### config.mk
export PLATFORM = ihp-sg13g2
export DESIGN_NAME = decode_stage
export DESIGN_NICKNAME = d
export VERILOG_FILES = /design/src/rtl/decode_stage.sv
export SDC_FILE = /design/constraint.sdc
export NUM_CORES = 1
export LEC_CHECK = 0
export CORE_ASPECT_RATIO = 1.75
export CORE_MARGIN = 20
export CORE_UTILIZATION = 40
export CTS_CLUSTER_SIZE = 5
export DETAILED_ROUTE_END_ITERATION = 10
export DONT_BUFFER_PORTS = 1
export PLACE_DENSITY = 0.6
export RECOVER_POWER = 25
export SYNTH_ARGS = -nofsm -noshare
export SYNTH_HDL_FRONTEND = slang
export SYNTH_SLANG_ARGS = --single-unit
### constraint.sdc
create_clock -name clk -period 3 [get_ports clk]
set_clock_uncertainty 0.2 [all_clocks]
set_input_delay 0.3 -clock clk [delete_from_list [all_inputs] [get_ports clk]]
set_output_delay 0.3 -clock clk [all_outputs]
set_load 0.02 [all_outputs]
### src/rtl/decode_stage.sv
// Decode stage: splits the instruction word, reads operands with writeback bypass,
// extends imm16, and inserts a one-cycle bubble on a load-use hazard.
module decode_stage #(
  parameter int          HAZARD_EN = 1,
  parameter logic [5:0]  LOAD_OP   = 6'b100011,
  parameter logic [63:0] ZEXT_OPS  = 64'h0
) (
  input  logic        clk,
  input  logic        rst,
  input  logic        enable,
  input  logic        flush,
  input  logic        valid_in,
  input  logic [31:0] pc,
  input  logic [31:0] command,
  output logic [4:0]  rs_addr,
  output logic [4:0]  rt_addr,
  input  logic [31:0] rs_data,
  input  logic [31:0] rt_data,
  input  logic        wb_en,
  input  logic [4:0]  wb_reg,
  input  logic [31:0] wb_data,
  output logic        stall,
  output logic        d_valid,
  output logic [31:0] d_pc,
  output logic [5:0]  d_op,
  output logic [4:0]  d_rd,
  output logic [31:0] d_rs_val,
  output logic [31:0] d_rt_val,
  output logic [31:0] d_imm
);

  typedef struct packed {
    logic [31:0] pc;
    logic [5:0]  op;
    logic [4:0]  rd;
    logic [31:0] rs_val;
    logic [31:0] rt_val;
    logic [31:0] imm;
  } dec_t;

  dec_t        dec_d, dec_q, dec_new;
  logic        vld_d, vld_q;
  logic [5:0]  op;
  logic [4:0]  rd;
  logic [15:0] imm16;
  logic        load_hit;

  // r0 reads as zero even if the writeback port targets it
  function automatic logic [31:0] operand(input logic [4:0] a, input logic [31:0] rf,
                                          input logic we, input logic [4:0] wr,
                                          input logic [31:0] wd);
    if (a == 5'd0)            operand = 32'h0;
    else if (we && (wr == a)) operand = wd;
    else                      operand = rf;
  endfunction

  assign op      = command[31:26];
  assign rd      = command[25:21];
  assign rs_addr = command[20:16];
  assign rt_addr = command[15:11];
  assign imm16   = command[15:0];

  always_comb begin
    dec_new        = '0;
    dec_new.pc     = pc;
    dec_new.op     = op;
    dec_new.rd     = rd;
    dec_new.rs_val = operand(rs_addr, rs_data, wb_en, wb_reg, wb_data);
    dec_new.rt_val = operand(rt_addr, rt_data, wb_en, wb_reg, wb_data);
    dec_new.imm    = ZEXT_OPS[op] ? {16'h0, imm16} : {{16{imm16[15]}}, imm16};
  end

  always_comb begin
    load_hit = (HAZARD_EN != 0) && vld_q && valid_in && (dec_q.op == LOAD_OP) &&
               (dec_q.rd != 5'd0) && ((dec_q.rd == rs_addr) || (dec_q.rd == rt_addr));
    stall    = load_hit && !flush;
  end

  // the bubble inserted on stall clears vld_q, so the hazard cannot repeat
  always_comb begin
    vld_d = vld_q;
    dec_d = dec_q;
    if (enable) begin
      if (flush || stall || !valid_in) begin
        vld_d = 1'b0;
        dec_d = '0;
      end else begin
        vld_d = 1'b1;
        dec_d = dec_new;
      end
    end
  end

  always_ff @(posedge clk or posedge rst) begin
    if (rst) begin
      vld_q <= 1'b0;
      dec_q <= '0;
    end else begin
      vld_q <= vld_d;
      dec_q <= dec_d;
    end
  end

  assign d_valid  = vld_q;
  assign d_pc     = dec_q.pc;
  assign d_op     = dec_q.op;
  assign d_rd     = dec_q.rd;
  assign d_rs_val = dec_q.rs_val;
  assign d_rt_val = dec_q.rt_val;
  assign d_imm    = dec_q.imm;

endmodule

==> summary.md, run 1 <==
| Metric | Value |
|---|---|
| Cell area power density | `305 nW/µm²` |
| Failing checks | `max-fanout violations` |
| Synth Warn # | `1` |
| Worst skew pair latency | `360 ps` |
| Metal2 Resource Use GR | `0.240` |
| Reg-to-reg critical path endpoint | `d_pc[4]$_DFFE_PP0P_` |
| Reg2reg path depth | `8` |
| Resized Gates After CTS | `0` |
| Die height | `266 µm` |
| Crit path max fanout | `8` |
| Reg2reg setup slack | `between 500 and 600 ps` |
| Vias | `just over 6000` |
| # Taps | `0` |
| Max-fanout violation count | `1` |
| CTS tree | `done` |
| I/O pins | `~320` |
| Critical path depth | `8` |
| CP Cell Sequence | `nor2b_1 > and4_1 > nand4_1 > o21ai_1 > buf_1 > buf_1 > o21ai_1 > dlygate4sd3_1` |
| Metal4 Usage GRT | `0.00595` |
| Drt initial violations | `approximately 400` |
| Compound-Gate Fraction of Synth Area | `0.101` |
| Reg-to-Reg Start | `d_valid$_DFFE_PP0P_` |
| GRT overflow | `0` |
| Final setup viols | `0` |
| Final Cycle Share | `0.808` |
| Critical Path Start | `d_valid$_DFFE_PP0P_` |
| Total wire length | `36.1 mm` |
| CP endpoint | `d_pc[4]$_DFFE_PP0P_` |
| Post-synthesis register bit count | `~120` |
| Sequential-to-total area share from yosys stat | `0.519` |
| Max-cap viol count | `0` |
| Row cnt | `59` |
| Largest net degree at the start of global routing | `66` |
| Die W | `169 µm` |
| Antenna violations before repair | `0` |
| WP data arrival | `roughly 2500 ps` |
| DRC Markers | `0` |
| Main combinational cell family by area after synthesis | `buffers and inverters` |
| First-pass GRT wire length | `approximately 47 mm` |
| DRT Pass-1 Iters | `4` |
| Worst IR Drop VDD | `around 0.0049 V` |
| Unrepaired setup endpoints after global routing | `no` |
| Die Area | `45100 µm²` |
| Mapped Nets | `about 870` |
| Worst Setup End Kind | `flop` |
| Dominant cell type by area after synthesis | `dfrbpq_1` |
| Max stage delay on crit path | `approximately 390 ps` |
| Antenna cell count | `0` |
| Slew headroom | `0.732` |
| Ys flop type | `dfrbpq_1` |
| FILL cells | `1318` |
| Placer congestion estimate | `about 0.64` |
| DR WL/cell | `36.2 µm` |
| Vias per inst | `just over 6` |
| Critical path startpoint category | `flop` |
| Xor and xnor area share after synthesis | `0.0248` |
| I/O Buffers | `0` |
| Fmax | `413 MHz` |
| Synth area leaders | `dfrbpq_1, mux2_1, o21ai_1` |
| Overall Power | `5.15 mW` |
| Post-synthesis cell count | `about 700` |
| Setup CP Type | `flop to flop` |
| Core Area | `between 20000 and 30000 µm²` |
| Clock Root Buffer | `buf_8` |
| Critical Path RT | `3040 ps` |
| Most used routing layer | `Metal2` |
| Status | `finished with violations` |
| Layout cell share with drive strength beyond 1 | `0.0501` |
| Worst-Margin Slew | `between 600 and 700 ps` |
| Cell family with most CP delay | `buffers and inverters` |
| Metal3 usage | `0.153` |
| CTS Buffer Depth | `3` |
| Synthesis-to-finish area growth | `44.0%` |
| Metal2 Wirelength | `between 15 and 20 mm` |
| Buf/Inv on CP | `3` |
| Routed length on Metal4 | `2.25 mm` |
| Layout Nets | `around 1200` |
| Syn Std Cell Area | `11700 µm²` |
| DR WL Metal3 | `between 15 and 20 mm` |
| Hpwl dp | `roughly 23 mm` |
| Final min period | `about 2400 ps` |
| Simple-gate share of the synthesized area | `0.112` |
| Library cells used by synthesis | `23` |
| Hold Fails Final Rpt | `0` |
| Vias in the first global route | `between 5000 and 6000` |
| Setup TNS | `0 ps` |
| Worst Hold Class | `primary input to async pin` |
| Post-Syn Area per Cell | `around 17 µm²` |
| Slowest stage cell, crit path | `dlygate4sd3_1` |
| Post-synthesis mux area share | `0.0992` |
| Max Transition Viols Final | `0` |
| Remaining antenna violation count | `0` |
| Initial Util | `0.407` |
| CTS sink count | `roughly 120` |
| GRT Util Overall | `0.0971` |
| CTS H-tree depth | `5` |
| Pleak | `940 nW` |
| Post-synth top area share | `0.519` |
| Clk slew on worst S/H paths | `about 30 ps` |
| CTS Buf Count | `just under 50` |
==> cell usage in the layout, fill, tap and decap left out, types with 2 or more instances in the layout <==
cell type	Yosys	layout
xor2_1	18	18
o21ai_1	127	127
a21oi_1	2	2
and3_1	2	2
buf_16	6	16
inv_1	159	163
buf_1	40	61
nor3_1	2	2
nor2_1	4	4
nand2b_1	124	124
xnor2_1	2	2
buf_8	7	33
dfrbpq_1	124	124
dlygate4sd3_1	0	246
nor4_1	5	5
mux2_1	64	64
==> repair_timing <==
| action | 4_1_cts | 5_1_grt |
|---|---|---|
| setup buffers | 0 | 0 |
| endpoints found under the hold margin | 124 | 48 |
| hold buffers | 150 | 96 |
==> cell usage after synthesis, types with 4 or more instances <==
cell	count
nand2b_1	124
dfrbpq_1	124
buf_1	40
inv_1	159
o21ai_1	127
buf_16	6
buf_2	8
nor2_1	4
nor4_1	5
xor2_1	18
buf_8	7
mux2_1	64
==> where the power goes <==
group          internal [mW]  switching [mW]
logic                  0.285           0.159
clock network           1.58           0.652
registers               2.36           0.114
==> kinds of logic (layout without fill, tap and decap cells) <==
logic type      Yosys count  count (layout)
buf+inv                 222             519
simple gates            142             142
compound gates          130             130
flops                   124             124
mux                      64              64
xor+xnor                 20              20
==> state kept, by name (all words and copies together), names as in the netlist <==
register / flops
d_pc: 32
d_rs_val: 32
d_rt_val: 32
d_imm: 16
d_op: 6
d_rd: 5
d_valid: 1
==> layout make-up <==
type                    count  area, µm²  area share
clock buffers              49       1500      0.0892
flip-flops and latches    124       6070       0.360
clock inverters             4       21.8     0.00129
inverters                 159        865      0.0513
repair buffers            307       4460       0.264
multi-input cells         356       3940       0.234
==> metrics by stage <==
step	hold WS [ps]	cell area [µm²]	std cells	setup WS [ps]	util
5_1_grt	41.9	16900	999	344	0.586
3_3_place_gp	151	11200	688	893	0.390
3_5_place_dp	153	11200	688	822	0.390
6_report	43.1	16900	999	576	0.586
4_1_cts	-88.1	15200	891	547	0.528
2_1_floorplan	127	11700	702	170	-
==> worst min-delay path by stage <==
stage / cells past startpoint / endpoint / slack [ps]
floorplan: 2 / d_pc[31]$_DFFE_PP0P_ / 130
global placement: 2 / d_imm[7]$_DFFE_PP0P_ / 150
detailed placement: 2 / d_imm[7]$_DFFE_PP0P_ / 150
CTS: 3 / d_rs_val[19]$_DFFE_PP0P_ / -90
global route: 1 / d_imm[4]$_DFFE_PP0P_ / 40
finish: 1 / d_imm[4]$_DFFE_PP0P_ / 40
==> metal layers <==
layer   part of all wire  up-vias
Metal5                 0        -
Metal4             0.062        0
Metal3              0.44      291
Metal2              0.50     2992
Metal1                 -     2837
Note: power is estimated with default switching activity, not from simulation.
==> inputs of run 2 (changes only) <==
==> constraint.sdc (replaced) <==
create_clock -name clk -period 2 [get_ports clk]
set_clock_uncertainty 0.2 [all_clocks]
set_input_delay 0.2 -clock clk [delete_from_list [all_inputs] [get_ports clk]]
set_output_delay 0.2 -clock clk [all_outputs]
set_load 0.02 [all_outputs]
==> summary.md, run 2 (synthesis gave the netlist of run 1 again) <==
| Metric | Value |
|---|---|
| CTS sink count | `about 120` |
| I/O pins | `322` |
| Critical path startpoint category | `flop` |
| GRT Util Overall | `0.0986` |
| Antenna cell count | `0` |
| DR WL/cell | `38.0 µm` |
| Remaining antenna violation count | `0` |
| Most frequent cells in the layout | `dlygate4sd3_1, inv_1, o21ai_1, nand2b_1, dfrbpq_1` |
| GRT overflow | `0` |
| Finished Layout Cells | `about 960` |
| Layout cell share with drive strength beyond 1 | `0.0665` |
| # Taps | `0` |
| Setup CP Type | `flop to flop` |
| Hpwl dp | `23.3 mm` |
| CTS Buffer Depth | `3` |
| DRT Pass-1 Iters | `4` |
| Hold Fails Final Rpt | `1` |
| Final min period | `around 1900 ps` |
| Slew headroom | `0.799` |
| CTS tree | `done` |
| WP data arrival | `between 1500 and 2000 ps` |
| Max-fanout violation count | `2` |
| First-pass GRT wire length | `approximately 48 mm` |
| Fmax | `531 MHz` |
| Clock Root Buffer | `buf_8` |
| Die W | `approximately 170 µm` |
| Synthesis-to-finish area growth | `40.3%` |
| Pre-CTS WS | `around 150 ps` |
| Unrepaired setup endpoints after global routing | `no` |
| Max Transition Viols Final | `0` |
| Vias in the first global route | `5715` |
| Area after DPL | `roughly 11000 µm²` |
| Core Area | `about 29000 µm²` |
| FILL cells | `roughly 1400` |
| Failing checks | `negative hold slack, max-fanout violations` |
| Placer congestion estimate | `around 0.63` |
| Worst Setup End Kind | `flop` |
| Worst IR Drop VDD | `0.00877 V` |
| Largest net degree at the start of global routing | `about 130` |
| Layout Nets | `1132` |
| Vias per inst | `about 6.3` |
| Commonest non-fill, non-tap cell in the layout | `dlygate4sd3_1` |
| DRC Markers | `0` |
| Placed insts | `slightly below 700` |
| Cell area power density | `between 400 and 500 nW/µm²` |
| Status | `finished with violations` |
| Final Cycle Share | `0.941` |
| CTS Buf Count | `49` |
| Drt initial violations | `between 500 and 600` |
| Smallest hold slack | `-3.89 ps` |
| Worst skew pair latency | `about 360 ps` |
| Reg2reg setup slack | `120 ps` |
| Routed length on Metal4 | `~2.7 mm` |
| DR WL Metal3 | `~16 mm` |
| Die Area | `45100 µm²` |
| Clk slew on worst S/H paths | `approximately 20 ps` |
| Worst Hold Class | `primary input to flop` |
| Row cnt | `59` |
| Vias | `~6100` |
| Critical Path RT | `a little over 2000 ps` |
| Final setup viols | `0` |
| CTS H-tree depth | `5` |
| Setup TNS | `0 ps` |
| I/O Buffers | `0` |
| Util after Layout | `0.570` |
| Antenna violations before repair | `0` |
| Metal2 Wirelength | `roughly 18 mm` |
| Initial Util | `0.407` |
| Worst-Margin Slew | `around 500 ps` |
| Final worst-path setup slack | `between 100 and 150 ps` |
| Overall Power | `~7.7 mW` |
| Final non-filler cell area | `around 16000 µm²` |
| Die height | `266 µm` |
| Max-cap viol count | `0` |
| Total wire length | `roughly 37 mm` |
| Crit path max fanout | `8` |
| Pleak | `about 960 nW` |
## run 2: cell types whose count changed in the layout (fill, tap and decap cells not counted), sizes merged
cell and delta:
dlygate4sd3 -37, buf +1
## run 2: what timing repair did
action | in CTS | in global routing
resized for setup | 0 | 4
setup buffers | 0 | 5
hold buffers | 150 | 61
setup endpoints to repair | 0 | 25
endpoints found under the hold margin | 128 | 111
## run 2: layout make-up
cell class              count  area (µm²)  share of cell area
flip-flops and latches    124        6080               0.370
repair buffers            271        4010               0.244
multi-input cells         356        3940               0.240
clock buffers              49        1500              0.0916
inverters                 159         865              0.0527
clock inverters             4        21.8             0.00133
## run 2: critical path, cell delays in order, from the launching register on
cell and delay [ps]:
dfrbpq_2 220, nor2b_1 120, and4_1 170, nand4_1 190
o21ai_1 200, buf_8 130, buf_8 80, o21ai_1 60
dlygate4sd3_1 390
## run 2: layer usage
layer	share of wire	vias up	global-route usage
Metal2	0.49	2989	0.248
Metal1	-	2768	-
Metal4	0.074	0	0.00862
Metal3	0.44	351	0.151
Metal5	0	-	0
## run 2: final timing paths
check | cells past startpoint | start | end
setup / recovery | 8 | d_valid$_DFFE_PP0P_ | d_pc[23]$_DFFE_PP0P_
hold / removal | 5 | command[20] | d_rs_val[2]$_DFFE_PP0P_
setup reg to reg | 8 | d_valid$_DFFE_PP0P_ | d_pc[23]$_DFFE_PP0P_
hold reg to reg | 2 | d_rs_val[19]$_DFFE_PP0P_ | d_rs_val[19]$_DFFE_PP0P_
max in group asynchronous | 3 | rst | d_rt_val[14]$_DFFE_PP0P_
min in group asynchronous | 2 | rst | d_pc[26]$_DFFE_PP0P_
## run 2: where the power goes
part | total [mW] | internal [mW] | switching [mW]
clock network | 3.33 | 2.37 | 0.955
logic | 0.639 | 0.390 | 0.248
registers | 3.70 | 3.54 | 0.167
==> inputs of run 3 (changes only) <==
--- a/config.mk
+++ b/config.mk
@@ -13,6 +13,7 @@
 export DONT_BUFFER_PORTS = 1
 export PLACE_DENSITY = 0.6
 export RECOVER_POWER = 25
+export REMOVE_ABC_BUFFERS = 1
 export SYNTH_ARGS = -nofsm -noshare
 export SYNTH_HDL_FRONTEND = slang
 export SYNTH_SLANG_ARGS = --single-unit
==> summary.md, run 3 (synthesis gave the netlist of run 1 again) <==
| Metric | Value |
|---|---|
| Reg-to-Reg Start | `d_rd[3]$_DFFE_PP0P_` |
| Total wire length | `33.6 mm` |
| GRT Util Overall | `0.0921` |
| Vias in the first global route | `around 5500` |
| Remaining antenna violation count | `0` |
| Final Cycle Share | `0.943` |
| CTS Buffer Depth | `3` |
| Hpwl dp | `22.5 mm` |
| First-pass GRT wire length | `around 45 mm` |
| Pleak | `between 900 and 1000 nW` |
| Core Area | `around 29000 µm²` |
| Max Transition Viols Final | `0` |
| Final setup viols | `0` |
| P_int | `6.29 mW` |
| Fmax | `530 MHz` |
| Crit path max fanout | `5` |
| Failing checks | `max-fanout violations` |
| Worst Hold Class | `primary input to flop` |
| Synthesis-to-finish area growth | `40.2%` |
| Status | `finished with violations` |
| Placer congestion estimate | `between 0.6 and 0.7` |
| CTS tree | `done` |
| Cell area power density | `~460 nW/µm²` |
| DRC Markers | `0` |
| CTS H-tree depth | `5` |
| Switch Pwr | `approximately 1.3 mW` |
| DR WL Metal3 | `14.1 mm` |
| Vias | `between 5000 and 6000` |
| Hold Fails Final Rpt | `0` |
| Drt initial violations | `409` |
| I/O pins | `around 320` |
| Sw frac | `0.174` |
| Clk slew on worst S/H paths | `roughly 20 ps` |
| Hold EP | `d_rs_val[14]$_DFFE_PP0P_` |
| GRT overflow | `0` |
| I/O Buffers | `0` |
| CTS Buf Count | `49` |
| Routed length on Metal4 | `between 1.5 and 2 mm` |
| Initial Util | `0.407` |
| Util after Layout | `0.570` |
| Largest net degree at the start of global routing | `126` |
| Final min period | `between 1500 and 2000 ps` |
| Setup CP Type | `flop to flop` |
| Antenna cell count | `0` |
| Reg2reg setup slack | `approximately 110 ps` |
| Worst skew pair latency | `360 ps` |
| Die height | `around 270 µm` |
| Reg-to-reg critical path endpoint | `d_op[5]$_DFFE_PP0P_` |
| Antenna violations before repair | `0` |
| Unrepaired setup endpoints after global routing | `no` |
| Logic gate share of total power | `0.081` |
| Critical Path RT | `between 2000 and 2500 ps` |
| CTS sink count | `between 100 and 150` |
| Clock Power Share | `0.433` |
| WP data arrival | `between 1500 and 2000 ps` |
| # Taps | `0` |
| Layout cell share with drive strength beyond 1 | `0.0747` |
| Die Area | `45100 µm²` |
| Metal2 Wirelength | `17.8 mm` |
| Row cnt | `59` |
| Worst-Margin Slew | `~340 ps` |
| Commonest non-fill, non-tap cell in the layout | `dlygate4sd3_1` |
| Hold path cells | `6` |
| Clock Root Buffer | `buf_8` |
| Worst IR Drop VDD | `0.00353 V` |
| Reg2reg path depth | `7` |
| DRT Pass-1 Iters | `5` |
| Layout Nets | `about 1100` |
| Max-cap viol count | `0` |
| Slew headroom | `0.863` |
| Most frequent cells in the layout | `dlygate4sd3_1, inv_1, o21ai_1, nand2b_1, dfrbpq_1` |
| Seq pwr share | `0.485` |
| DR WL/cell | `approximately 35 µm` |
| Overall Power | `approximately 7.6 mW` |
| Max-fanout violation count | `2` |
| Die W | `around 170 µm` |
| Vias per inst | `roughly 6` |
| Worst Setup End Kind | `flop` |
| Critical path startpoint category | `flop` |
| Critical hold path startpoint | `command[20]` |
-- run 3: cell types whose count changed in the layout (fill, tap and decap cells not counted), sizes merged --
cell / change
buf: +2
dlygate4sd3: -1
-- run 3: stage by stage --
step           setup slack [ps]  setup TNS (ps)  cell area [µm²]  instances  hold WS [ps]
2_1_floorplan              -777         -142700            10900        639          81.3
3_3_place_gp                213               0            11400        699           116
3_5_place_dp               94.8               0            11500        700           115
4_1_cts                    38.7               0            15400        904          -219
5_1_grt                    9.14               0            16400        964           109
6_report                    113               0            16400        964           124
-- run 3: how the worst max path moves through the flow --
stage	slack [ps]	from	endpoint	depth (start not counted)
floorplan	-780	d_valid$_DFFE_PP0P_	d_valid$_DFFE_PP0P_	5
global placement	210	d_valid$_DFFE_PP0P_	d_pc[20]$_DFFE_PP0P_	8
detailed placement	90	command[20]	d_rs_val[4]$_DFFE_PP0P_	7
CTS	40	d_valid$_DFFE_PP0P_	d_pc[18]$_DFFE_PP0P_	7
global route	9	d_rd[3]$_DFFE_PP0P_	d_op[5]$_DFFE_PP0P_	7
finish	110	d_rd[3]$_DFFE_PP0P_	d_op[5]$_DFFE_PP0P_	7
-- run 3: routing by layer --
metal / part of all wire / global-route usage / up-vias
Metal1: - / - / 2778
Metal2: 0.53 / 0.248 / 2807
Metal3: 0.42 / 0.132 / 195
Metal4: 0.047 / 0.00298 / 7
Metal5: 0.0017 / 0 / -
-- run 3: cell type report --
class	instances	area, µm²
fillers	1381	12400
flip-flops and latches	124	6070
repair buffers	272	4010
multi-input cells	356	3940
clock buffers	49	1500
inverters	159	865
clock inverters	4	21.8
-- run 3: worst max-delay path, cell delays in order (launching register included) --
cell and delay (ps):
dfrbpq_1 310, xor2_1 110, nor3_1 160, a22oi_1 160
o21ai_1 190, buf_1 170, o21ai_1 80, dlygate4sd3_1 390
-- run 3: what timing repair did --
| action | 4_1_cts | 5_1_grt |
|---|---|---|
| gates resized for setup | 0 | 1 |
| setup buffers | 0 | 2 |
| hold buffers | 151 | 58 |
| setup endpoints to repair | 0 | 7 |
| endpoints found under the hold margin | 128 | 120 |
-- run 3: power by group through the flow --
stage	sequential, mW	clock [mW]	combinational (mW)
after floorplan	3.71	0	0.238
after global placement	3.72	0	0.315
after CTS	3.70	3.34	0.513
after global routing	3.71	3.45	0.667
after detailed placement	3.72	0	0.330
final	3.70	3.30	0.620
